This run uses the ASAP7 PDK with modified .lib files. The gates' delay, capacitance and power values were changed, so the results differ from those of the original ASAP7. The other PDK files (.lef, .gds, wire RC) are unchanged.

File: config.mk
export PLATFORM = asap7
export DESIGN_NAME = mc_control_fsm
export DESIGN_NICKNAME = d
export VERILOG_FILES = /design/src/rtl/mc_pkg.sv /design/src/rtl/mc_decode.sv /design/src/rtl/mc_control_fsm.sv
export SDC_FILE = /design/constraint.sdc
export NUM_CORES = 1
export LEC_CHECK = 0
export CAP_MARGIN = 20
export CELL_PAD_IN_SITES_DETAIL_PLACEMENT = 1
export CELL_PAD_IN_SITES_GLOBAL_PLACEMENT = 1
export CORE_MARGIN = 1
export CORE_UTILIZATION = 41
export CORNER = TC
export CTS_CLUSTER_DIAMETER = 20
export DETAILED_ROUTE_END_ITERATION = 8
export DONT_BUFFER_PORTS = 1
export PLACE_DENSITY = 0.74
export SLEW_MARGIN = 20
export SYNTH_ARGS = -nofsm -noshare
export SYNTH_HDL_FRONTEND = slang
export SYNTH_HIERARCHICAL = 1
export SYNTH_MINIMUM_KEEP_SIZE = 0
export SYNTH_SLANG_ARGS = --single-unit
export TC_NLDM_LIB_FILES = /design/modified/asap7sc7p5t_AO_RVT_TT_nldm_211120.lib /design/modified/asap7sc7p5t_INVBUF_RVT_TT_nldm_220122.lib /design/modified/asap7sc7p5t_OA_RVT_TT_nldm_211120.lib /design/modified/asap7sc7p5t_SIMPLE_RVT_TT_nldm_211120.lib /design/modified/asap7sc7p5t_SEQ_RVT_TT_nldm_220123.lib
File: constraint.sdc
# times in ps, capacitances in fF
create_clock -name clk -period 300 [get_ports clk]
set_input_delay 0 -clock clk [delete_from_list [all_inputs] [get_ports clk]]
set_output_delay 0 -clock clk [all_outputs]
set_load 3 [all_outputs]
File: src/rtl/mc_pkg.sv
// Shared control definitions: state encoding, opcode/funct values, ALU op codes.
// Latency: n/a (constants and types only).
// Backpressure: n/a.
package mc_pkg;

  typedef enum logic [2:0] {
    ST_IF   = 3'd0,
    ST_ID   = 3'd1,
    ST_EXE  = 3'd2,
    ST_MEM  = 3'd3,
    ST_WB   = 3'd4,
    ST_HALT = 3'd5
  } state_e;

  localparam logic [5:0] OP_RTYPE = 6'b000000;
  localparam logic [5:0] OP_BLTZ  = 6'b000001;
  localparam logic [5:0] OP_J     = 6'b000010;
  localparam logic [5:0] OP_BEQ   = 6'b000100;
  localparam logic [5:0] OP_BNE   = 6'b000101;
  localparam logic [5:0] OP_ADDIU = 6'b001001;
  localparam logic [5:0] OP_SLTI  = 6'b001010;
  localparam logic [5:0] OP_ANDI  = 6'b001100;
  localparam logic [5:0] OP_ORI   = 6'b001101;
  localparam logic [5:0] OP_LW    = 6'b100011;
  localparam logic [5:0] OP_SW    = 6'b101011;
  localparam logic [5:0] OP_HALT  = 6'b111111;

  localparam logic [5:0] FN_SLL = 6'b000000;
  localparam logic [5:0] FN_ADD = 6'b100000;
  localparam logic [5:0] FN_SUB = 6'b100010;
  localparam logic [5:0] FN_AND = 6'b100100;
  localparam logic [5:0] FN_OR  = 6'b100101;

  // ALU op codes, shared with the ALU and datapath
  localparam logic [3:0] ALU_AND = 4'b0000;
  localparam logic [3:0] ALU_OR  = 4'b0001;
  localparam logic [3:0] ALU_ADD = 4'b0100;
  localparam logic [3:0] ALU_SUB = 4'b0101;
  localparam logic [3:0] ALU_SLT = 4'b0110;
  localparam logic [3:0] ALU_SLL = 4'b0111;

  typedef enum logic [2:0] {
    CL_NOP, CL_R, CL_I, CL_LW, CL_SW, CL_BR, CL_J, CL_HALT
  } iclass_e;

  typedef enum logic [1:0] {BR_NONE, BR_EQ, BR_NE, BR_LTZ} br_e;

  typedef struct packed {
    iclass_e    cls;
    br_e        br;
    logic [3:0] alu_op;
    logic       alu_src_a;
    logic       alu_src_b;
    logic       ext_sel;
    logic       reg_dst;
    logic       data_src;
  } ctrl_t;

endpackage

File: src/rtl/mc_decode.sv
// Maps opcode/funct of the latched IR to instruction class and ALU/datapath selects.
// Latency: purely combinational.
// Backpressure: none; output follows IR.
module mc_decode
  import mc_pkg::*;
(
  input  logic [5:0] op,
  input  logic [5:0] funct,
  output ctrl_t      ctrl
);

  // Opcode/funct decode; unknown opcodes become NOPs, unknown funct behaves as or
  always_comb begin
    ctrl     = '0;
    ctrl.cls = CL_NOP;
    ctrl.br  = BR_NONE;
    case (op)
      OP_RTYPE: begin
        ctrl.cls     = CL_R;
        ctrl.reg_dst = 1'b1;
        case (funct)
          FN_SLL: begin
            ctrl.alu_op    = ALU_SLL;
            ctrl.alu_src_a = 1'b1;
          end
          FN_ADD:  ctrl.alu_op = ALU_ADD;
          FN_SUB:  ctrl.alu_op = ALU_SUB;
          FN_AND:  ctrl.alu_op = ALU_AND;
          FN_OR:   ctrl.alu_op = ALU_OR;
          default: ctrl.alu_op = ALU_OR;
        endcase
      end
      OP_ADDIU, OP_SLTI: begin
        ctrl.cls       = CL_I;
        ctrl.alu_op    = (op == OP_ADDIU) ? ALU_ADD : ALU_SLT;
        ctrl.alu_src_b = 1'b1;
        ctrl.ext_sel   = 1'b1;
      end
      OP_ANDI, OP_ORI: begin
        ctrl.cls       = CL_I;
        ctrl.alu_op    = (op == OP_ANDI) ? ALU_AND : ALU_OR;
        ctrl.alu_src_b = 1'b1;
      end
      OP_LW, OP_SW: begin
        ctrl.cls       = (op == OP_LW) ? CL_LW : CL_SW;
        ctrl.alu_op    = ALU_ADD;
        ctrl.alu_src_b = 1'b1;
        ctrl.ext_sel   = 1'b1;
        ctrl.data_src  = (op == OP_LW);
      end
      OP_BEQ, OP_BNE, OP_BLTZ: begin
        ctrl.cls     = CL_BR;
        ctrl.alu_op  = ALU_SUB;
        ctrl.ext_sel = 1'b1;
        ctrl.br      = (op == OP_BEQ) ? BR_EQ : ((op == OP_BNE) ? BR_NE : BR_LTZ);
      end
      OP_J:    ctrl.cls = CL_J;
      OP_HALT: ctrl.cls = CL_HALT;
      default: ctrl.cls = CL_NOP;
    endcase
  end

endmodule

File: src/rtl/mc_control_fsm.sv
// Multicycle CPU control: IF/ID/EXE/MEM/WB/HALT state register and strobe timing.
// Latency: 2..5 cycles per instruction; MC_MEM_WAIT_EN makes IF/MEM stall on mem_ready.
// Backpressure: without MC_MEM_WAIT_EN mem_ready is ignored; reset forces all outputs to 0.
module mc_control_fsm
  import mc_pkg::*;
(
  input  logic       clk,
  input  logic       rst_n,
  input  logic [5:0] op,
  input  logic [5:0] funct,
  input  logic       zero,
  input  logic       sign,
  input  logic       mem_ready,
  output logic       PCWrite,
  output logic       IRWrite,
  output logic       mem_req,
  output logic       mWR,
  output logic       Regwrite,
  output logic       RegDst,
  output logic       ExtSel,
  output logic       ALUsrcA,
  output logic       ALUsrcB,
  output logic       datasrc,
  output logic [1:0] pcsrc,
  output logic [3:0] ALUop,
  output logic       halt,
  output logic [2:0] state
);

  state_e     state_q, state_d;
  ctrl_t      ctrl;
  logic       mem_rdy;
  logic       taken;
  logic       pc_write_c, ir_write_c, mem_req_c, m_wr_c, reg_write_c, halt_c, sel_en_c;
  logic [1:0] pcsrc_c;

`ifdef MC_MEM_WAIT_EN
  assign mem_rdy = mem_ready;
`else
  logic unused_mem_ready;
  assign mem_rdy          = 1'b1;
  assign unused_mem_ready = mem_ready;
`endif

  mc_decode u_decode (
    .op    (op),
    .funct (funct),
    .ctrl  (ctrl)
  );

  assign taken = ((ctrl.br == BR_EQ)  &  zero) |
                 ((ctrl.br == BR_NE)  & ~zero) |
                 ((ctrl.br == BR_LTZ) &  sign);

  // State register
  always_ff @(posedge clk or negedge rst_n) begin
    if (!rst_n) state_q <= ST_IF;
    else        state_q <= state_d;
  end

  // Next-state and strobe generation; decode is only consulted from ID onwards
  always_comb begin
    state_d     = state_q;
    pc_write_c  = 1'b0;
    ir_write_c  = 1'b0;
    mem_req_c   = 1'b0;
    m_wr_c      = 1'b0;
    reg_write_c = 1'b0;
    halt_c      = 1'b0;
    sel_en_c    = 1'b0;
    pcsrc_c     = 2'd0;
    case (state_q)
      ST_IF: begin
        mem_req_c = 1'b1;
        if (mem_rdy) begin
          ir_write_c = 1'b1;
          pc_write_c = 1'b1;
          state_d    = ST_ID;
        end
      end
      ST_ID: begin
        case (ctrl.cls)
          CL_J: begin
            pc_write_c = 1'b1;
            pcsrc_c    = 2'd2;
            state_d    = ST_IF;
          end
          CL_HALT: state_d = ST_HALT;
          CL_NOP:  state_d = ST_IF;
          default: state_d = ST_EXE;
        endcase
      end
      ST_EXE: begin
        sel_en_c = 1'b1;
        if (ctrl.cls == CL_BR) begin
          pcsrc_c    = 2'd1;
          pc_write_c = taken;
          state_d    = ST_IF;
        end else if (ctrl.cls == CL_LW || ctrl.cls == CL_SW) begin
          state_d = ST_MEM;
        end else begin
          state_d = ST_WB;
        end
      end
      ST_MEM: begin
        sel_en_c  = 1'b1;
        mem_req_c = 1'b1;
        m_wr_c    = (ctrl.cls == CL_SW);
        if (mem_rdy) state_d = (ctrl.cls == CL_SW) ? ST_IF : ST_WB;
      end
      ST_WB: begin
        sel_en_c    = 1'b1;
        reg_write_c = 1'b1;
        state_d     = ST_IF;
      end
      ST_HALT: halt_c = 1'b1;
      default: state_d = ST_IF;
    endcase
  end

  // Reset gates every output combinationally so nothing glitches while rst_n is low
  assign PCWrite  = rst_n & pc_write_c;
  assign IRWrite  = rst_n & ir_write_c;
  assign mem_req  = rst_n & mem_req_c;
  assign mWR      = rst_n & m_wr_c;
  assign Regwrite = rst_n & reg_write_c;
  assign halt     = rst_n & halt_c;
  assign pcsrc    = rst_n ? pcsrc_c : 2'd0;
  assign RegDst   = rst_n & sel_en_c & ctrl.reg_dst;
  assign ExtSel   = rst_n & sel_en_c & ctrl.ext_sel;
  assign ALUsrcA  = rst_n & sel_en_c & ctrl.alu_src_a;
  assign ALUsrcB  = rst_n & sel_en_c & ctrl.alu_src_b;
  assign datasrc  = rst_n & sel_en_c & ctrl.data_src;
  assign ALUop    = (rst_n && sel_en_c) ? ctrl.alu_op : 4'd0;
  assign state    = rst_n ? state_q : ST_IF;

endmodule

File: asap7_excerpts/config.mk
# Excerpt of asap7/config.mk
# The design's config.mk overrides what is set with ?=.
export DONT_USE_CELLS          = *x1p*_ASAP7* *xp*_ASAP7*
export DONT_USE_CELLS          += SDF* ICG*
export IO_PLACER_H             ?= M4
export IO_PLACER_V             ?= M5
export MIN_ROUTING_LAYER       ?= M2
export MIN_CLK_ROUTING_LAYER   ?= M4
export MAX_ROUTING_LAYER       ?= M7
File: asap7_excerpts/tech.lef
# Excerpt of asap7/lef/asap7_tech_1x_201209.lef
LAYER M2
  TYPE ROUTING ;
  DIRECTION HORIZONTAL ;
  WIDTH 0.018 ;
  PITCH 0.045 0.036 ;
END M2
LAYER M3
  TYPE ROUTING ;
  DIRECTION VERTICAL ;
  PITCH 0.036 ;
  WIDTH 0.018 ;
END M3
LAYER M4
  TYPE ROUTING ;
  DIRECTION HORIZONTAL ;
  PITCH 0.048 ;
  WIDTH 0.024 ;
END M4
LAYER M5
  TYPE ROUTING ;
  DIRECTION VERTICAL ;
  PITCH 0.048 ;
  WIDTH 0.024 ;
END M5
LAYER M6
  TYPE ROUTING ;
  DIRECTION HORIZONTAL ;
  PITCH 0.064 ;
  WIDTH 0.032 ;
END M6
LAYER M7
  TYPE ROUTING ;
  DIRECTION VERTICAL ;
  PITCH 0.064 ;
  WIDTH 0.032 ;
  TYPE ROUTING ;
  DIRECTION VERTICAL ;
END M7
# Excerpt of asap7/lef/asap7sc7p5t_28_R_1x_220121a.lef
SITE asap7sc7p5t
  CLASS CORE ;
  SIZE 0.054 BY 0.270 ;
END asap7sc7p5t
File: asap7_excerpts/setRC.tcl
# Excerpt of asap7/setRC.tcl
# kohm/um and fF/um, for estimates until the routed wires are extracted.
set_layer_rc -layer M2 -resistance 4.62311E-02 -capacitance 1.84542E-01
set_layer_rc -layer M3 -resistance 3.63251E-02 -capacitance 1.53955E-01
set_layer_rc -layer M4 -resistance 2.03083E-02 -capacitance 1.89434E-01
set_layer_rc -layer M5 -resistance 1.93005E-02 -capacitance 1.71593E-01
set_layer_rc -layer M6 -resistance 1.18619E-02 -capacitance 1.76146E-01
set_layer_rc -layer M7 -resistance 1.25311E-02 -capacitance 1.47030E-01
set_wire_rc -signal -resistance 3.23151E-02 -capacitance 1.73323E-01
set_wire_rc -clock -resistance 5.13971E-02 -capacitance 1.44549E-01
File: asap7_excerpts/modified/cells.lib
/* modified .lib: these are not the original PDK's values */
/* Excerpt of the modified library that the flow read. It holds, for a selection of cell families,
   the type with the most instances after synthesis of run 1. It also covers part of the worst setup
   path after synthesis of run 1. Delay tables are given for some arcs of that path, cut to the rows
   and columns near its slews and loads. Where several tables fit an arc's edges, the slowest sets
   its delay; tables that set no delay on this path are left out. Further tables are examples, with
   their first few index points only. Units and nominal conditions, the same in each file, are given
   once. Everything else is left out. */
/* /design/modified/asap7sc7p5t_AO_RVT_TT_nldm_211120.lib (modified) */
library (asap7sc7p5t_AO_RVT_TT_nldm_211120) {
  delay_model : table_lookup;
  capacitive_load_unit (1,ff);
  leakage_power_unit : "1pW";
  time_unit : "1ps";
  voltage_unit : "1V";
  nom_voltage : 0.7;
  lu_table_template (delay_template_7x7_x1) {
    variable_1 : input_net_transition;
    variable_2 : total_output_net_capacitance;
  }
  power_lut_template (power_template_7x7_x1) {
    variable_1 : input_transition_time;
    variable_2 : total_output_net_capacitance;
  }
  cell (AO211x2_ASAP7_75t_R) {
    area : 0.23328;
    pin (Y) {
      direction : output;
      function : "(A1 * A2) + (B) + (C)";
      timing () {
        related_pin : "A1";
        timing_sense : positive_unate;
        timing_type : combinational;
        cell_rise (delay_template_7x7_x1) {
          index_1 ("5, 10, 20");
          index_2 ("2.88, 5.76");
          values ( \
            "46.2489, 56.162", \
            "48.3347, 58.2505", \
            "52.8454, 62.721" \
          );
        }
      }
    }
    pin (A1) {
      direction : input;
      capacitance : 0.949885;
    }
    pin (A2) {
      direction : input;
      capacitance : 0.89501;
    }
    pin (B) {
      direction : input;
      capacitance : 0.861141;
    }
    pin (C) {
      direction : input;
      capacitance : 0.902862;
    }
  }
  cell (AO21x1_ASAP7_75t_R) {
    area : 0.08748;
    leakage_power () {
      value : 99.4931;
    }
    pin (Y) {
      direction : output;
      function : "(A1 * A2) + (B)";
      internal_power () {
        related_pin : "B";
        when : "(!A1 * !A2)";
        rise_power (power_template_7x7_x1) {
          index_1 ("5, 10");
          index_2 ("0.72, 1.44");
          values ( \
            "0.120276, 0.1251", \
            "0.115325, 0.119877" \
          );
        }
      }
    }
    pin (A1) {
      direction : input;
      capacitance : 0.583826;
    }
    pin (A2) {
      direction : input;
      capacitance : 0.598521;
    }
    pin (B) {
      direction : input;
      capacitance : 0.599274;
    }
  }
  cell (AO221x1_ASAP7_75t_R) {
    area : 0.1458;
    pin (Y) {
      direction : output;
      function : "(A1 * A2) + (B1 * B2) + (C)";
      timing () {
        related_pin : "C";
        timing_sense : positive_unate;
        timing_type : combinational;
        when : "(A1 * !A2 * B1 * !B2)";
        cell_fall (delay_template_7x7_x1) {
          index_1 ("10, 20");
          index_2 ("1.44, 2.88");
          values ( \
            "50.9181, 59.7897", \
            "54.6039, 63.4616" \
          );
        }
      }
    }
    pin (A1) {
      direction : input;
      capacitance : 0.495506;
    }
    pin (A2) {
      direction : input;
      capacitance : 0.459486;
    }
    pin (B1) {
      direction : input;
      capacitance : 0.543728;
    }
    pin (B2) {
      direction : input;
      capacitance : 0.509202;
    }
    pin (C) {
      direction : input;
      capacitance : 0.505741;
    }
  }
}
/* /design/modified/asap7sc7p5t_INVBUF_RVT_TT_nldm_220122.lib (modified) */
library (asap7sc7p5t_INVBUF_RVT_TT_nldm_211120) {
  lu_table_template (delay_template_7x7_x1) {
    variable_1 : input_net_transition;
    variable_2 : total_output_net_capacitance;
  }
  cell (BUFx2_ASAP7_75t_R) {
    area : 0.0729;
    leakage_power () {
      value : 73.67;
    }
    pin (Y) {
      direction : output;
      function : "A";
    }
    pin (A) {
      direction : input;
      capacitance : 0.443452;
    }
  }
  cell (BUFx6f_ASAP7_75t_R) {
    area : 0.1458;
    pin (Y) {
      direction : output;
      function : "A";
      timing () {
        related_pin : "A";
        timing_sense : positive_unate;
        timing_type : combinational;
        cell_fall (delay_template_7x7_x1) {
          index_1 ("5, 10, 20");
          index_2 ("2.88, 5.76, 11.52");
          values ( \
            "17.7585, 20.2768, 24.4878", \
            "19.8081, 22.3285, 26.548", \
            "23.8116, 26.2964, 30.5163" \
          );
        }
      }
    }
    pin (A) {
      direction : input;
      capacitance : 0.998382;
    }
  }
  cell (INVx1_ASAP7_75t_R) {
    area : 0.04374;
    leakage_power () {
      value : 19.4403;
    }
    pin (Y) {
      direction : output;
      function : "!A";
      timing () {
        related_pin : "A";
        timing_sense : negative_unate;
        timing_type : combinational;
        cell_rise (delay_template_7x7_x1) {
          index_1 ("20, 40");
          index_2 ("0.72, 1.44, 2.88, 5.76");
          values ( \
            "18.3173, 24.1244, 33.4401, 51.2829", \
            "24.79, 32.7038, 44.613, 63.1398" \
          );
        }
      }
    }
    pin (A) {
      direction : input;
      capacitance : 0.564134;
    }
  }
}
/* /design/modified/asap7sc7p5t_OA_RVT_TT_nldm_211120.lib (modified) */
library (asap7sc7p5t_OA_RVT_TT_nldm_211120) {
  lu_table_template (delay_template_7x7_x1) {
    variable_1 : input_net_transition;
    variable_2 : total_output_net_capacitance;
  }
  cell (OA211x2_ASAP7_75t_R) {
    area : 0.11664;
    leakage_power () {
      value : 91.8987;
    }
    pin (Y) {
      direction : output;
      function : "(A1 * B * C) + (A2 * B * C)";
      timing () {
        related_pin : "A2";
        timing_sense : positive_unate;
        timing_type : combinational;
        cell_fall (delay_template_7x7_x1) {
          index_1 ("10, 20");
          index_2 ("1.44, 2.88");
          values ( \
            "49.3305, 55.2684", \
            "53.6903, 59.6215" \
          );
        }
      }
    }
    pin (A1) {
      direction : input;
      capacitance : 0.483211;
    }
    pin (A2) {
      direction : input;
      capacitance : 0.511739;
    }
    pin (B) {
      direction : input;
      capacitance : 0.389874;
    }
    pin (C) {
      direction : input;
      capacitance : 0.400409;
    }
  }
}
/* /design/modified/asap7sc7p5t_SIMPLE_RVT_TT_nldm_211120.lib (modified) */
library (asap7sc7p5t_SIMPLE_RVT_TT_nldm_211120) {
  lu_table_template (delay_template_7x7_x1) {
    variable_1 : input_net_transition;
    variable_2 : total_output_net_capacitance;
  }
  power_lut_template (power_template_7x7_x1) {
    variable_1 : input_transition_time;
    variable_2 : total_output_net_capacitance;
  }
  cell (AND2x2_ASAP7_75t_R) {
    area : 0.08748;
    leakage_power () {
      value : 113.837;
    }
    pin (Y) {
      direction : output;
      function : "(A * B)";
      timing () {
        related_pin : "B";
        timing_sense : positive_unate;
        timing_type : combinational;
        cell_fall (delay_template_7x7_x1) {
          index_1 ("10, 20");
          index_2 ("1.44, 2.88");
          values ( \
            "20.2839, 23.3333", \
            "23.885, 26.9146" \
          );
        }
      }
      internal_power () {
        related_pin : "B";
        rise_power (power_template_7x7_x1) {
          index_1 ("5, 10");
          index_2 ("1.44, 2.88");
          values ( \
            "0.122568, 0.128117", \
            "0.120201, 0.125688" \
          );
        }
      }
    }
    pin (A) {
      direction : input;
      capacitance : 0.362494;
    }
    pin (B) {
      direction : input;
      capacitance : 0.394741;
    }
  }
  cell (NAND2x1_ASAP7_75t_R) {
    area : 0.08748;
    leakage_power () {
      value : 45.6178;
    }
    pin (Y) {
      direction : output;
      function : "(!A) + (!B)";
      timing () {
        related_pin : "A";
        timing_sense : negative_unate;
        timing_type : combinational;
        cell_rise (delay_template_7x7_x1) {
          index_1 ("5, 10");
          index_2 ("0.72, 1.44");
          values ( \
            "11.6224, 14.9423", \
            "13.5436, 16.9725" \
          );
        }
      }
    }
    pin (A) {
      direction : input;
      capacitance : 0.683226;
    }
    pin (B) {
      direction : input;
      capacitance : 0.683328;
    }
  }
  cell (NOR2x1_ASAP7_75t_R) {
    area : 0.08748;
    leakage_power () {
      value : 38.5695;
    }
    pin (Y) {
      direction : output;
      function : "(!A * !B)";
      timing () {
        related_pin : "A";
        timing_sense : negative_unate;
        timing_type : combinational;
        cell_rise (delay_template_7x7_x1) {
          index_1 ("5, 10, 20");
          index_2 ("0.72, 1.44");
          values ( \
            "12.155, 15.8294", \
            "14.1242, 17.8276", \
            "17.2507, 21.3716" \
          );
        }
      }
    }
    pin (A) {
      direction : input;
      capacitance : 0.811102;
    }
    pin (B) {
      direction : input;
      capacitance : 0.823916;
    }
  }
  cell (OR3x1_ASAP7_75t_R) {
    area : 0.08748;
    leakage_power () {
      value : 72.1141;
    }
    pin (Y) {
      direction : output;
      function : "(A) + (B) + (C)";
      timing () {
        related_pin : "A";
        timing_sense : positive_unate;
        timing_type : combinational;
        cell_rise (delay_template_7x7_x1) {
          index_1 ("5, 10, 20");
          index_2 ("0.72, 1.44, 2.88");
          values ( \
            "14.103, 17.3469, 23.5115", \
            "15.8792, 19.117, 25.2914", \
            "18.9267, 22.1723, 28.3535" \
          );
        }
      }
    }
    pin (A) {
      direction : input;
      capacitance : 0.544188;
    }
    pin (B) {
      direction : input;
      capacitance : 0.508817;
    }
    pin (C) {
      direction : input;
      capacitance : 0.50908;
    }
  }
  cell (TIEHIx1_ASAP7_75t_R) {
    area : 0.04374;
    leakage_power () {
      value : 0.719003;
    }
    pin (H) {
      direction : output;
      function : "1";
    }
  }
  cell (XNOR2x2_ASAP7_75t_R) {
    area : 0.16038;
    leakage_power () {
      value : 172.672;
    }
    pin (Y) {
      direction : output;
      function : "(A * B) + (!A * !B)";
      timing () {
        related_pin : "A";
        timing_sense : positive_unate;
        timing_type : combinational;
        when : "B";
        cell_rise (delay_template_7x7_x1) {
          index_1 ("5, 10");
          index_2 ("1.44, 2.88, 5.76");
          values ( \
            "21.4503, 25.0704, 31.2872", \
            "22.5813, 26.2009, 32.4189" \
          );
        }
      }
    }
    pin (A) {
      direction : input;
      capacitance : 0.739218;
    }
    pin (B) {
      direction : input;
      capacitance : 0.714664;
    }
  }
}
/* /design/modified/asap7sc7p5t_SEQ_RVT_TT_nldm_220123.lib (modified) */
library (asap7sc7p5t_SEQ_RVT_TT_nldm_220123) {
  lu_table_template (delay_template_7x7) {
    variable_1 : input_net_transition;
    variable_2 : total_output_net_capacitance;
  }
  power_lut_template (passive_power_template_7x1) {
    variable_1 : input_transition_time;
  }
  cell (DFFASRHQNx1_ASAP7_75t_R) {
    area : 0.37908;
    leakage_power () {
      value : 118.308;
    }
    pin (QN) {
      direction : output;
      function : "IQN";
      timing () {
        related_pin : "CLK";
        timing_sense : non_unate;
        timing_type : rising_edge;
        cell_rise (delay_template_7x7) {
          index_1 ("5, 10");
          index_2 ("0.72, 1.44");
          values ( \
            "62.0561, 68.3318", \
            "64.1429, 70.4167" \
          );
        }
      }
    }
    pin (CLK) {
      direction : input;
      capacitance : 0.36569;
      internal_power () {
        when : "(!D * !RESETN * !SETN * !QN)";
        rise_power (passive_power_template_7x1) {
          index_1 ("5, 10, 20");
          values ( \
            "0.349788, 0.345981, 0.339589" \
          );
        }
      }
    }
    pin (D) {
      direction : input;
      capacitance : 0.443726;
    }
    pin (RESETN) {
      direction : input;
      capacitance : 0.584434;
    }
    pin (SETN) {
      direction : input;
      capacitance : 0.852766;
    }
    ff (IQN,IQNN) {
      clear : "!SETN";
      clocked_on : "CLK";
      next_state : "!D";
      preset : "!RESETN";
    }
  }
}
(results with the modified .lib)
## Yosys cells after proc, flatten, opt, wreduce, memory -nomap -nowiden

Index checks and enable logic that the tools add are counted.

- Eq/ne operators: 27
- Multiplexer cells: 35
- Bitwise logic cells: 18
- Reduce and logical (&&, ||, !) cells: 16

Operators with widths:

| kind | number |
|---|---|
| == test 6 bit, second input constant | 6 |
| == test 6 x 4 -> 1 bit, second input constant | 4 |
| case mux 4 bit (5 select lines) | 1 |
| == test 3 bit, second input constant | 6 |
| case mux 3 bit (6 select lines) | 1 |
| 2-to-1 mux 1 bit | 17 |
| bitwise AND 1 bit | 15 |
| 2-to-1 mux 3 bit | 5 |
| case mux 3 bit (5 select lines) | 1 |
| == test 6 x 3 -> 1 bit, second input constant | 2 |
| zero test 6 bit | 2 |
| case mux 3 bit (4 select lines) | 1 |
| 2-to-1 mux 2 bit | 5 |
| OR reduction 2 bit | 5 |
| == test 3 x 2 -> 1 bit, second input constant | 3 |
| OR reduction 7 bit | 1 |
| == test 6 x 1 -> 1 bit, second input constant | 1 |
| == test 6 x 2 -> 1 bit, second input constant | 1 |
| zero test 3 bit | 2 |
| case mux 3 bit (2 select lines) | 1 |
| OR reduction 3 bit | 2 |
| OR reduction 6 bit | 1 |
| == test 2 bit, second input constant | 2 |
| 2-to-1 mux 4 bit | 1 |
| 9 further kinds | 10 |

- Flip-flop bits (word level): 3
- Input port bits: 17
- Word-level logic and storage cells: 97

## Logic depth before layout (Yosys ltp)

Gate-level depths: netlist of run 1.

- Word-level depth: 11
- Gate-level depth with buffers: 10
- Depth with buffers taken out: 8

## By module

The synthesis of run 1 kept the hierarchy.

Modules (own cells, without submodules):

| module | instances | cells an instance | area each (µm²) |
|---|---|---|---|
| mc_control_fsm | 1 | 62 | 6.809 |
| mc_decode | 1 | 59 | 5.686 |

## Worst setup path before layout of run 1

OpenSTA, ideal clock, no wires.

- Kind: input-to-output
- From: input op[5]
- To: output PCWrite
- Arrival time: 335.5 ps
- Setup slack: -35.5 ps
- Stages: 10
- Cell sequence: BUFx6f -> AND2x2 -> AND3x1 -> OA211x2 -> AO221x1 -> INVx1 -> AND4x1 -> AND3x1 -> BUFx6f -> AO211x2

RTL lines:

| element | RTL line | RTL |
|---|---|---|
| from (decl) | mc_control_fsm.sv:9 | `input logic [5:0] op,` |
| to (decl) | mc_control_fsm.sv:14 | `output logic PCWrite,` |

## Use of the excerpt's cells after synthesis of run 1

Instances and area:

| library cell | number | area (µm²) |
|---|---|---|
| AND2x2 | 21 | 1.837 |
| INVx1 | 10 | 0.437 |
| AO21x1 | 8 | 0.700 |
| BUFx2 | 6 | 0.437 |
| BUFx6f | 5 | 0.729 |
| NOR2x1 | 5 | 0.437 |
| OA211x2 | 4 | 0.467 |
| NAND2x1 | 4 | 0.350 |
| OR3x1 | 4 | 0.350 |
| DFFASRHQNx1 | 3 | 1.137 |
| AO221x1 | 2 | 0.292 |
| AO211x2 | 1 | 0.233 |
| XNOR2x2 | 1 | 0.160 |
| TIEHIx1 | 1 | 0.044 |
| types not in the excerpt (22) | 46 | 4.884 |
| total | 121 | 12.495 |

## Slew, load and delay along the worst setup path after synthesis of run 1

OpenSTA, ideal clock, no wires.

- Kind: input-to-output
- Input arrival: 0.0 ps

Arcs:

| library cell | timing arc | edge in and out | slew at the input (ps) | fanout | load (fF) | cell delay (ps) |
|---|---|---|---|---|---|---|
| BUFx6f | A -> Y | fall -> fall | 0.0 | 7 | 5.14 | 17.7 |
| AND2x2 | B -> Y | fall -> fall | 11.8 | 5 | 2.59 | 23.4 |
| AND3x1 | C -> Y | fall -> fall | 13.5 | 3 | 1.41 | 20.4 |
| OA211x2 | A2 -> Y | fall -> fall | 12.5 | 1 | 0.51 | 46.6 |
| AO221x1 | C -> Y | fall -> fall | 18.6 | 4 | 2.48 | 60.5 |
| INVx1 | A -> Y | fall -> rise | 35.3 | 3 | 1.60 | 31.9 |
| AND4x1 | B -> Y | rise -> rise | 36.8 | 2 | 1.25 | 37.2 |
| AND3x1 | C -> Y | rise -> rise | 19.7 | 1 | 1.00 | 26.9 |
| BUFx6f | A -> Y | rise -> rise | 15.8 | 2 | 3.93 | 21.5 |
| AO211x2 | A1 -> Y | rise -> rise | 11.5 | 1 | 3.00 | 49.4 |

- Arrival time: 335.5 ps
- Required time: 300.0 ps
- Setup slack: -35.5 ps

(results with the modified .lib)
==> results of run 1 <==
-- Yosys cell counts, drive strengths merged --
master	count
OAI21	2
AND5	1
NAND2	4
AO32	4
NOR2	6
AO21	9
AND2	22
AO211	1
TIELO	1
OA22	1
AO22	2
AO221	2
OA211	4
AOI211	1
AND3	14
OR5	1
OR4	3
DFFASRHQN	3
XNOR2	1
OA21	3
INV	14
TIEHI	1
NAND3	1
OR3	4
OR2	2
AND4	1
BUF	13
-- cell type report --
class	instances	area share
timing repair buffer	17	0.100
inverter	14	0.0502
clock buffer	4	0.0205
tap	40	0.0820
tie	4	0.0123
sequential	3	0.0799
multi-input combinational	89	0.655
-- power by group through the flow --
stage	Combinational (W)	Sequential (W)	Clock [W]
2_1_floorplan	0.0000784	0.0000284	0
3_3_place_gp	0.0000736	0.0000318	0
3_5_place_dp	0.0000743	0.0000320	0
4_1_cts	0.0000760	0.0000318	0.0000227
5_1_grt	0.0000925	0.0000314	0.0000233
6_report	0.0000882	0.0000308	0.0000227
-- routing by layer --
metal / up-vias / track usage / part of all wire
M2: 575 / 0.130 / 0.36
M5: 0 / 0.0162 / 0.039
M7: - / 0 / 0
M6: 0 / 0 / 0
M3: 79 / 0.117 / 0.48
M1: 432 / - / -
M4: 22 / 0.0266 / 0.11
-- worst reg2reg max path: stages (launching register included) --
cell and delay, ps:
DFFASRHQNx1 93, INVx2 36, OR2x2 32, OA21x2 31
AO32x1 38
-- through the flow --
stage / std cells / instance area (um^2) / hold slack (ps)
floorplan: 123 / 12.8 / -25.6
global placement: 160 / 13.4 / -25.5
detailed placement: 160 / 13.4 / -25.5
CTS: 168 / 14.0 / 1.82
global route: 171 / 14.2 / 2.93
finish: 171 / 14.2 / 2.03
-- final timing paths --
check | slack, ps | from | cells past startpoint | end
max | 9 | op[0] | 8 | PCWrite
min | 2 | rst_n | 4 | state_q[1]
max reg2reg | 47 | state_q[2] | 4 | state_q[0]
min reg2reg | 119 | state_q[1] | 2 | state_q[0]
max in group asynchronous | 280 | rst_n | 4 | state_q[0]
min in group clk | 21 | rst_n | 1 | state[1]
-- cells by family after synthesis --
| family | share of synthesized area |
|---|---|
| flip-flops | 0.0910 |
| buffers and inverters | 0.166 |
| AO/OA/AOI/OAI | 0.272 |
| AND/OR/NAND/NOR | 0.452 |
| XOR/XNOR | 0.0128 |
| other | 0.00700 |
-- what timing repair did --
action                                  4_1_cts  5_1_grt
hold buffers                                  4        0
endpoints found under the setup margin        0        1
resized for setup                             0        1
setup buffers                                 0        3
hold endpoints to repair                      3        0
-- cells in the final DEF, fill, tap and decap left out, drive strengths merged, types with 3 or more instances in the layout --
master,n
NAND2,4
DFFASRHQN,3
AO32,4
TIEHI,3
NOR2,6
INV,14
OR3,4
BUF,21
AO21,9
OA21,3
AND2,22
AND3,14
OA211,4
OR4,3
==> parameters.txt, run 1 <==
Parameter                              Value

Route
  Wire length reported by the detailed router    285 um
  Number of nets still failing antenna checks after routing    0
  M4 wire length    32 um
  Number of optimization iterations in the first detailed-route pass    2
  Post-DR wirelength/cell    1.67 um
  Routed M2 length    104 um
  Number of vias per cell    6.48
  Routed length on M3    136 um
  Initial detailed-routing violation count    24
  Total number of vias    1,108
  Post-route DRC violation count    0

Die
  Initial Utilization    0.424
  Height of the die    7.52 um
  Width of the chip    7.52 um
  Number of I/O pins    37
  Cell row count    20
  Die Footprint    56.6 um^2
  Area of the core    29.5 um^2

Final layout
  Flip-flop count of the largest register after layout    3
  End-of-flow core utilization    0.483
  Layout cell share with drive strength beyond 1    0.489
  Largest Register    state_q
  Area overhead of the layout relative to synthesis    13.9%
  Number of inserted filler cells in the final layout    230
  Number of nets in the layout    149
  Antenna fix cells    0
  Area of all sequential standard cells    1.14 um^2
  Area used by multi-input combinational logic    9.32 um^2
  Registers with the most flip-flops    state_q x3

CTS
  Clock tree buffer depth    2
  Root cell of the clock tree    BUFx2
  Number of buffers inserted during clock tree synthesis    3
  CTS tree    done
  Later-pin clock latency in the skew report    37 ps
  H-tree lvl count    1
  Clock-pin transition on the worst setup and hold timing paths    10 ps
  Number of clock sinks    3

Setup path
  CP max stage delay    60 ps
  Worst-path maximum fanout    12
  Critical path capture point type    output port
  Number of buffers and inverters on the critical path    1
  Cell family with most CP delay    compound AO/OA/AOI/OAI gates
  Data arrival at the endpoint of the critical path    291 ps
  Cell repeated most along the worst path    AND3x1
  Cell type of the slowest stage on the worst timing path    AO221x1
  Worst-path cell chain    AND2x4 > AND3x1 > OA211x2 > AO221x1 > INVx2 > AND4x1 > AND3x1 > AO211x2
  Worst Setup Path Type    in -> out
  Startpoint kind of the worst setup timing path    input port
  WP data required    300 ps

Power and ir drop
  Reported leakage power    8.07 nW
  Areal power density over the cells    9960 nW/um^2
  Switching Fraction    0.390
  Int Power    0.0000864 W
  Maximum vdd ir drop    6050 uV
  Switching Power    0.0000553 W
  Sequential Power Share    0.217
  Total power consumption of the routed design    0.000142 W
  Comb power frac    0.623
  Clock power share    0.160

GRT
  Sum of overflow across all layers after global routing    0
  Largest net degree at the start of global routing    13
  Wire length of the first global-routing pass    453 um
  Via count of the first global-routing pass    1,029
  GRT Overall Usage    0.0594

Synth
  Sequential cell area fraction in the yosys report    0.0910
  Mean instance size in the synthesized netlist    0.103 um^2
  Flip-flop and latch count after synthesis    3
  Distinct cell type count of the synthesized netlist    36
  Main area contributors after synthesis    AND2x2 15%, AND3x1 9.8%, DFFASRHQNx1 9.1%
  Yosys Warn Count    33
  Count of mapped cells out of synthesis    121
  Top cell type's share of synthesized area    0.147
  Post-Synthesis Cell Area    12.5 um^2
  Most area-hungry cell type in the Yosys netlist    AND2x2

Timing
  Total negative slack for setup checks    0 ps
  Final critical-path required period    291 ps
  Max-Slew Margin vs Limit    0.783
  Final clock skew    1.16 ps
  Final hold vios    0
  Slew @ Worst Pin    69.3 ps
  Worst setup slack after layout    8.99 ps
  Endpoints failing setup    0
  Fmax    3440 MHz
  Final number of max-transition violations    0
  RSZ-0062 raised after global routing    false
  Post-route clock period utilization    0.970

Place
  Port buffer count    0
  Gp weighted congestion    0.471
  Post-DP HPWL    233 um
  Pre-CTS worst setup slack    2.34 ps

Worst hold path
  Hold/Removal Path Class    in -> async

Flow run
  # Max-Cap Violations    0

Status
  Status    finished, final reports clean
Note: power is estimated with default switching activity, not from simulation.
==> run 2: changes to the inputs <==
--- a/config.mk
+++ b/config.mk
@@ -6,15 +6,13 @@
 export NUM_CORES = 1
 export LEC_CHECK = 0
 export CAP_MARGIN = 20
-export CELL_PAD_IN_SITES_DETAIL_PLACEMENT = 1
-export CELL_PAD_IN_SITES_GLOBAL_PLACEMENT = 1
 export CORE_MARGIN = 1
-export CORE_UTILIZATION = 41
+export CORE_UTILIZATION = 50
 export CORNER = TC
 export CTS_CLUSTER_DIAMETER = 20
 export DETAILED_ROUTE_END_ITERATION = 8
 export DONT_BUFFER_PORTS = 1
-export PLACE_DENSITY = 0.74
+export PLACE_DENSITY = 0.67
 export SLEW_MARGIN = 20
 export SYNTH_ARGS = -nofsm -noshare
 export SYNTH_HDL_FRONTEND = slang
==> constraint.sdc (replaced) <==
# times in ps, capacitances in fF
create_clock -name clk -period 300 [get_ports clk]
set_input_delay 60 -clock clk [delete_from_list [all_inputs] [get_ports clk]]
set_output_delay 60 -clock clk [all_outputs]
set_load 3 [all_outputs]
(results with the modified .lib)
==> parameters.txt, run 2 (synthesis gave the netlist of run 1 again) <==
Parameter                              Value

Setup path
  Cell type of the slowest stage on the worst timing path    AO221x1
  Number of buffers and inverters on the critical path    1
  Worst-path maximum fanout    12
  Worst Setup Path Type    in -> out
  Critical path capture point type    output port
  Worst-path cell chain    AND2x4 > AND3x1 > OA211x2 > AO221x1 > INVx2 > AND4x1 > AND3x1 > AO211x2
  Launch instance of the worst register-to-register path    state_q[0]
  WP data required    240 ps
  Worst reg2reg path depth    6
  Last element of the critical path    PCWrite
  Reg-to-Reg End    state_q[0]
  Data arrival at the endpoint of the critical path    334 ps
  Cell family with most CP delay    compound AO/OA/AOI/OAI gates
  Start point of the critical path    op[0]
  Depth of the critical timing path with buffers and inverters included    8
  Worst R2R Setup Slack    40 ps
  Cell repeated most along the worst path    AND3x1
  Startpoint kind of the worst setup timing path    input port
  CP max stage delay    56 ps

Final layout
  Number of inserted filler cells in the final layout    143
  Non-filler cells in the finished layout    187
  Most frequent standard cell in the layout excluding fill and tap cells    BUFx3
  Flip-flop count of the largest register after layout    3
  Layout cell share with drive strength beyond 1    0.589
  Highest-count cells in the layout ignoring fill and taps    30 x BUFx3, 14 x AND3x1, 11 x AND2x2, 11 x AND2x4, 8 x AO21x1
  Area overhead of the layout relative to synthesis    35.6%
  Antenna fix cells    0
  Number of nets in the layout    169
  Registers with the most flip-flops    state_q x3
  Largest Register    state_q

Route
  Number of vias per cell    6.23
  Wire length reported by the detailed router    283 um
  Number of nets still failing antenna checks after routing    0
  Post-route DRC violation count    0
  Number of optimization iterations in the first detailed-route pass    4
  Total number of vias    1,165
  Post-DR wirelength/cell    1.51 um
  Initial detailed-routing violation count    17

Die
  Die Footprint    49.0 um^2
  Cell row count    18
  Height of the die    7.00 um
  Area of the core    24.1 um^2
  Width of the chip    7.00 um
  Number of I/O pins    37
  Initial Utilization    0.518

CTS
  Clock-pin transition on the worst setup and hold timing paths    10 ps
  Root cell of the clock tree    BUFx2
  Clock tree buffer depth    2
  Number of clock sinks    3
  Number of buffers inserted during clock tree synthesis    3
  Later-pin clock latency in the skew report    38 ps
  CTS tree    done
  H-tree lvl count    1

Timing
  Max-Slew Margin vs Limit    0.851
  Endpoints failing setup    15
  Final critical-path required period    394 ps
  Worst setup slack after layout    -94.4 ps
  Final number of max-transition violations    0
  Final clock skew    1.56 ps
  Post-route clock period utilization    1.31
  Final hold vios    0
  Fmax    2540 MHz
  Worst-case hold slack    8.26 ps
  Slew @ Worst Pin    47.6 ps
  RSZ-0062 raised after global routing    true

Power and ir drop
  Switching Fraction    0.366
  Reported leakage power    11.4 nW
  Comb power frac    0.694
  Clock power share    0.137
  Maximum vdd ir drop    5210 uV
  Sequential Power Share    0.169
  Areal power density over the cells    9790 nW/um^2
  Switching Power    0.0000608 W
  Int Power    0.000105 W

Place
  Post-DP HPWL    218 um
  Pre-CTS worst setup slack    -87.5 ps
  Total placed cells including tap cells    171
  Gp weighted congestion    0.502
  Port buffer count    0

GRT
  Largest net degree at the start of global routing    13
  Wire length of the first global-routing pass    469 um
  Via count of the first global-routing pass    1,152
  Sum of overflow across all layers after global routing    0
  GRT Overall Usage    0.0723

Status
  Violations in the final reports    negative setup slack
  Status    finished, violations left

Flow run
  # Max-Cap Violations    0

Worst hold path
  Hold/Removal Path Class    in -> async
[run 2: worst min-delay path by stage]
stage          slack [ps]          to  depth (start not counted)
2_1_floorplan          34  state_q[0]                          0
3_3_place_gp           34  state_q[2]                          0
3_5_place_dp           34  state_q[2]                          0
4_1_cts                 7  state_q[0]                          1
5_1_grt                 8  state_q[0]                          1
6_report                8  state_q[0]                          1
[run 2: power groups by stage]
stage,Combinational [W],Clock (W),Sequential [W]
after floorplan,0.0000791,0,0.0000284
after global placement,0.0000871,0,0.0000282
after detailed placement,0.0000874,0,0.0000283
after CTS,0.000113,0.0000232,0.0000280
after global routing,0.000120,0.0000235,0.0000282
final,0.000115,0.0000228,0.0000280
[run 2: area by class of cell]
type / count / area (um^2) / share of cell area
clock buffers: 4 / 0.292 / 0.0172
inverters: 14 / 0.773 / 0.0456
multi-input cells: 90 / 10.1 / 0.596
flip-flops and latches: 3 / 1.14 / 0.0671
well taps: 36 / 1.05 / 0.0620
tie cells: 4 / 0.175 / 0.0103
repair buffers: 36 / 3.43 / 0.202
[run 2: what timing repair did]
action	CTS	global route
hold endpoints to repair	3	0
pin swaps	16	10
setup buffers	9	4
gates resized for setup	11	6
hold buffers	1	0
setup endpoints to repair	15	15
gates cloned	1	0
[run 2: stage by stage]
step / setup TNS (ps) / cell area [um^2] / power, W / util
6_report: -477 / 16.9 / 0.000166 / 0.702
5_1_grt: -557 / 16.9 / 0.000172 / 0.702
4_1_cts: -429 / 16.5 / 0.000164 / 0.683
3_5_place_dp: -489 / 14.7 / 0.000116 / 0.611
3_3_place_gp: -469 / 14.7 / 0.000115 / 0.611
2_1_floorplan: -587 / 13.0 / 0.000107 / -
[run 2: per-layer routing]
layer,vias up,part of all wire,routed length [um],track usage
M1,473,-,-,-
M2,592,0.33,92,0.129
M3,76,0.53,151,0.164
M4,24,0.092,26,0.0219
M5,0,0.046,13,0.0345
M6,0,0,0,0
M7,-,0,0,0
==> run 3: changes to the inputs <==
--- a/config.mk
+++ b/config.mk
@@ -13,6 +13,7 @@
 export DETAILED_ROUTE_END_ITERATION = 8
 export DONT_BUFFER_PORTS = 1
 export PLACE_DENSITY = 0.67
+export SETUP_SLACK_MARGIN = 5.0
 export SLEW_MARGIN = 20
 export SYNTH_ARGS = -nofsm -noshare
 export SYNTH_HDL_FRONTEND = slang
(results with the modified .lib)
==> parameters.txt, run 3 (synthesis gave the netlist of run 1 again) <==
Parameter                              Value

Setup path
  Worst Setup Path Type    in -> out
  WP data required    240 ps
  Start point of the critical path    op[0]
  Launch instance of the worst register-to-register path    state_q[2]
  Worst reg2reg path depth    5
  Startpoint kind of the worst setup timing path    input port
  Data arrival at the endpoint of the critical path    328 ps
  Worst-path maximum fanout    12
  Reg-to-Reg End    state_q[0]
  Critical path capture point type    output port
  Worst R2R Setup Slack    53 ps
  Last element of the critical path    PCWrite

Die
  Cell row count    18
  Die Footprint    49.0 um^2
  Area of the core    24.1 um^2
  Initial Utilization    0.518
  Height of the die    7.00 um
  Width of the chip    7.00 um
  Number of I/O pins    37

Power and ir drop
  Sequential Power Share    0.174
  Switching Fraction    0.368
  Maximum vdd ir drop    9070 uV
  Int Power    0.000102 W
  Areal power density over the cells    9830 nW/um^2
  Reported leakage power    10.9 nW
  Switching Power    0.0000597 W
  Clock power share    0.137
  Comb power frac    0.689

Final layout
  Flip-flop count of the largest register after layout    3
  Non-Filler Cell Area, Final    16.5 um^2
  Highest-count cells in the layout ignoring fill and taps    25 x BUFx3, 12 x AND2x4, 12 x AND3x1
  Non-filler cells in the finished layout    181
  Area overhead of the layout relative to synthesis    32.0%
  Registers with the most flip-flops    state_q x3
  Layout cell share with drive strength beyond 1    0.579
  Most frequent standard cell in the layout excluding fill and tap cells    BUFx3
  Largest Register    state_q
  Antenna fix cells    0
  Number of nets in the layout    163

Timing
  Worst setup slack after layout    -87.5 ps
  Final hold vios    0
  RSZ-0062 raised after global routing    true
  Post-route clock period utilization    1.29
  Endpoints failing setup    15
  Slew @ Worst Pin    51.5 ps
  Final number of max-transition violations    0
  Final clock skew    1.05 ps
  Final critical-path required period    387 ps
  Max-Slew Margin vs Limit    0.839
  Fmax    2580 MHz

GRT
  M2 demand-to-capacity share in global routing    0.152
  Via count of the first global-routing pass    1,067
  GR peak layer    M2
  Largest net degree at the start of global routing    13
  GRT Overall Usage    0.0700
  Wire length of the first global-routing pass    464 um
  Sum of overflow across all layers after global routing    0
  M4 usage    0.0295
  M3 global-route usage    0.136

Place
  Port buffer count    0
  Post-DP HPWL    214 um
  Gp weighted congestion    0.513
  Total placed cells including tap cells    171
  DP Area    14.8 um^2

CTS
  Number of buffers inserted during clock tree synthesis    3
  Number of clock sinks    3
  Clock tree buffer depth    2
  Clock-pin transition on the worst setup and hold timing paths    9 ps
  Later-pin clock latency in the skew report    37 ps
  Root cell of the clock tree    BUFx2
  H-tree lvl count    1
  CTS tree    done

Route
  Initial detailed-routing violation count    25
  Number of vias per cell    6.18
  Number of optimization iterations in the first detailed-route pass    4
  Wire length reported by the detailed router    279 um
  Post-route DRC violation count    0
  Total number of vias    1,118
  Post-DR wirelength/cell    1.54 um
  Number of nets still failing antenna checks after routing    0

Status
  Violations in the final reports    negative setup slack
  Status    finished, violations left

Flow run
  # Max-Cap Violations    0

Worst hold path
  Hold/Removal Path Class    in -> async
[run 3: final cells by class]
cell class                 instances  area (um^2)
tap                               36         1.05
sequential                         3         1.14
clock buffer                       4        0.292
timing repair buffer              30         2.84
multi-input combinational         90         10.2
tie                                4        0.175
inverter                          14        0.787
fill                             147         7.65
[run 3: through the flow]
| stage | utilization | hold WS, ps | TNS [ps] | setup slack [ps] | total power [W] |
|---|---|---|---|---|---|
| 4_1_cts | 0.669 | 9.80 | -438 | -87.5 | 0.000159 |
| 3_3_place_gp | 0.613 | 34.5 | -477 | -88.8 | 0.000118 |
| 2_1_floorplan | - | 34.4 | -590 | -141 | 0.000108 |
| 5_1_grt | 0.683 | 8.71 | -558 | -94.4 | 0.000168 |
| 3_5_place_dp | 0.613 | 34.5 | -490 | -91.2 | 0.000119 |
| 6_report | 0.683 | 10.6 | -455 | -87.5 | 0.000162 |
[run 3: power by group through the flow]
stage / clock network [W] / logic (W) / registers [W]
2_1_floorplan: 0 / 0.0000793 / 0.0000284
3_3_place_gp: 0 / 0.0000900 / 0.0000284
3_5_place_dp: 0 / 0.0000905 / 0.0000285
5_1_grt: 0.0000235 / 0.000116 / 0.0000285
4_1_cts: 0.0000223 / 0.000109 / 0.0000282
6_report: 0.0000222 / 0.000112 / 0.0000282
[run 3: what timing repair did]
action,in CTS,in global routing
cloned,1,0
endpoints found under the hold margin,3,0
setup endpoints to repair,15,17
hold buffers,1,0
resized for setup,11,8
pin swaps,21,6
setup buffers,4,1
[run 3: how the worst min path moves through the flow]
| stage | from | to |
|---|---|---|
| CTS | rst_n | state_q[1] |
| finish | rst_n | state_q[2] |
| floorplan | rst_n | state_q[0] |
| global route | rst_n | state_q[0] |
| detailed placement | rst_n | state_q[0] |
| global placement | rst_n | state_q[0] |
[run 3: critical path, cell delays in order]
cell     delay (ps)
AND2x4           16
AND3x1           16
OA211x2          47
AO221x1          56
INVx2            18
AND4x1           33
AND3x1           29
AO211x2          51
[run 3: layer usage]
| layer | wire [um] | up-vias |
|---|---|---|
| M5 | 14 | 0 |
| M1 | - | 461 |
| M2 | 106 | 559 |
| M6 | 0 | 0 |
| M4 | 33 | 19 |
| M7 | 0 | - |
| M3 | 124 | 79 |
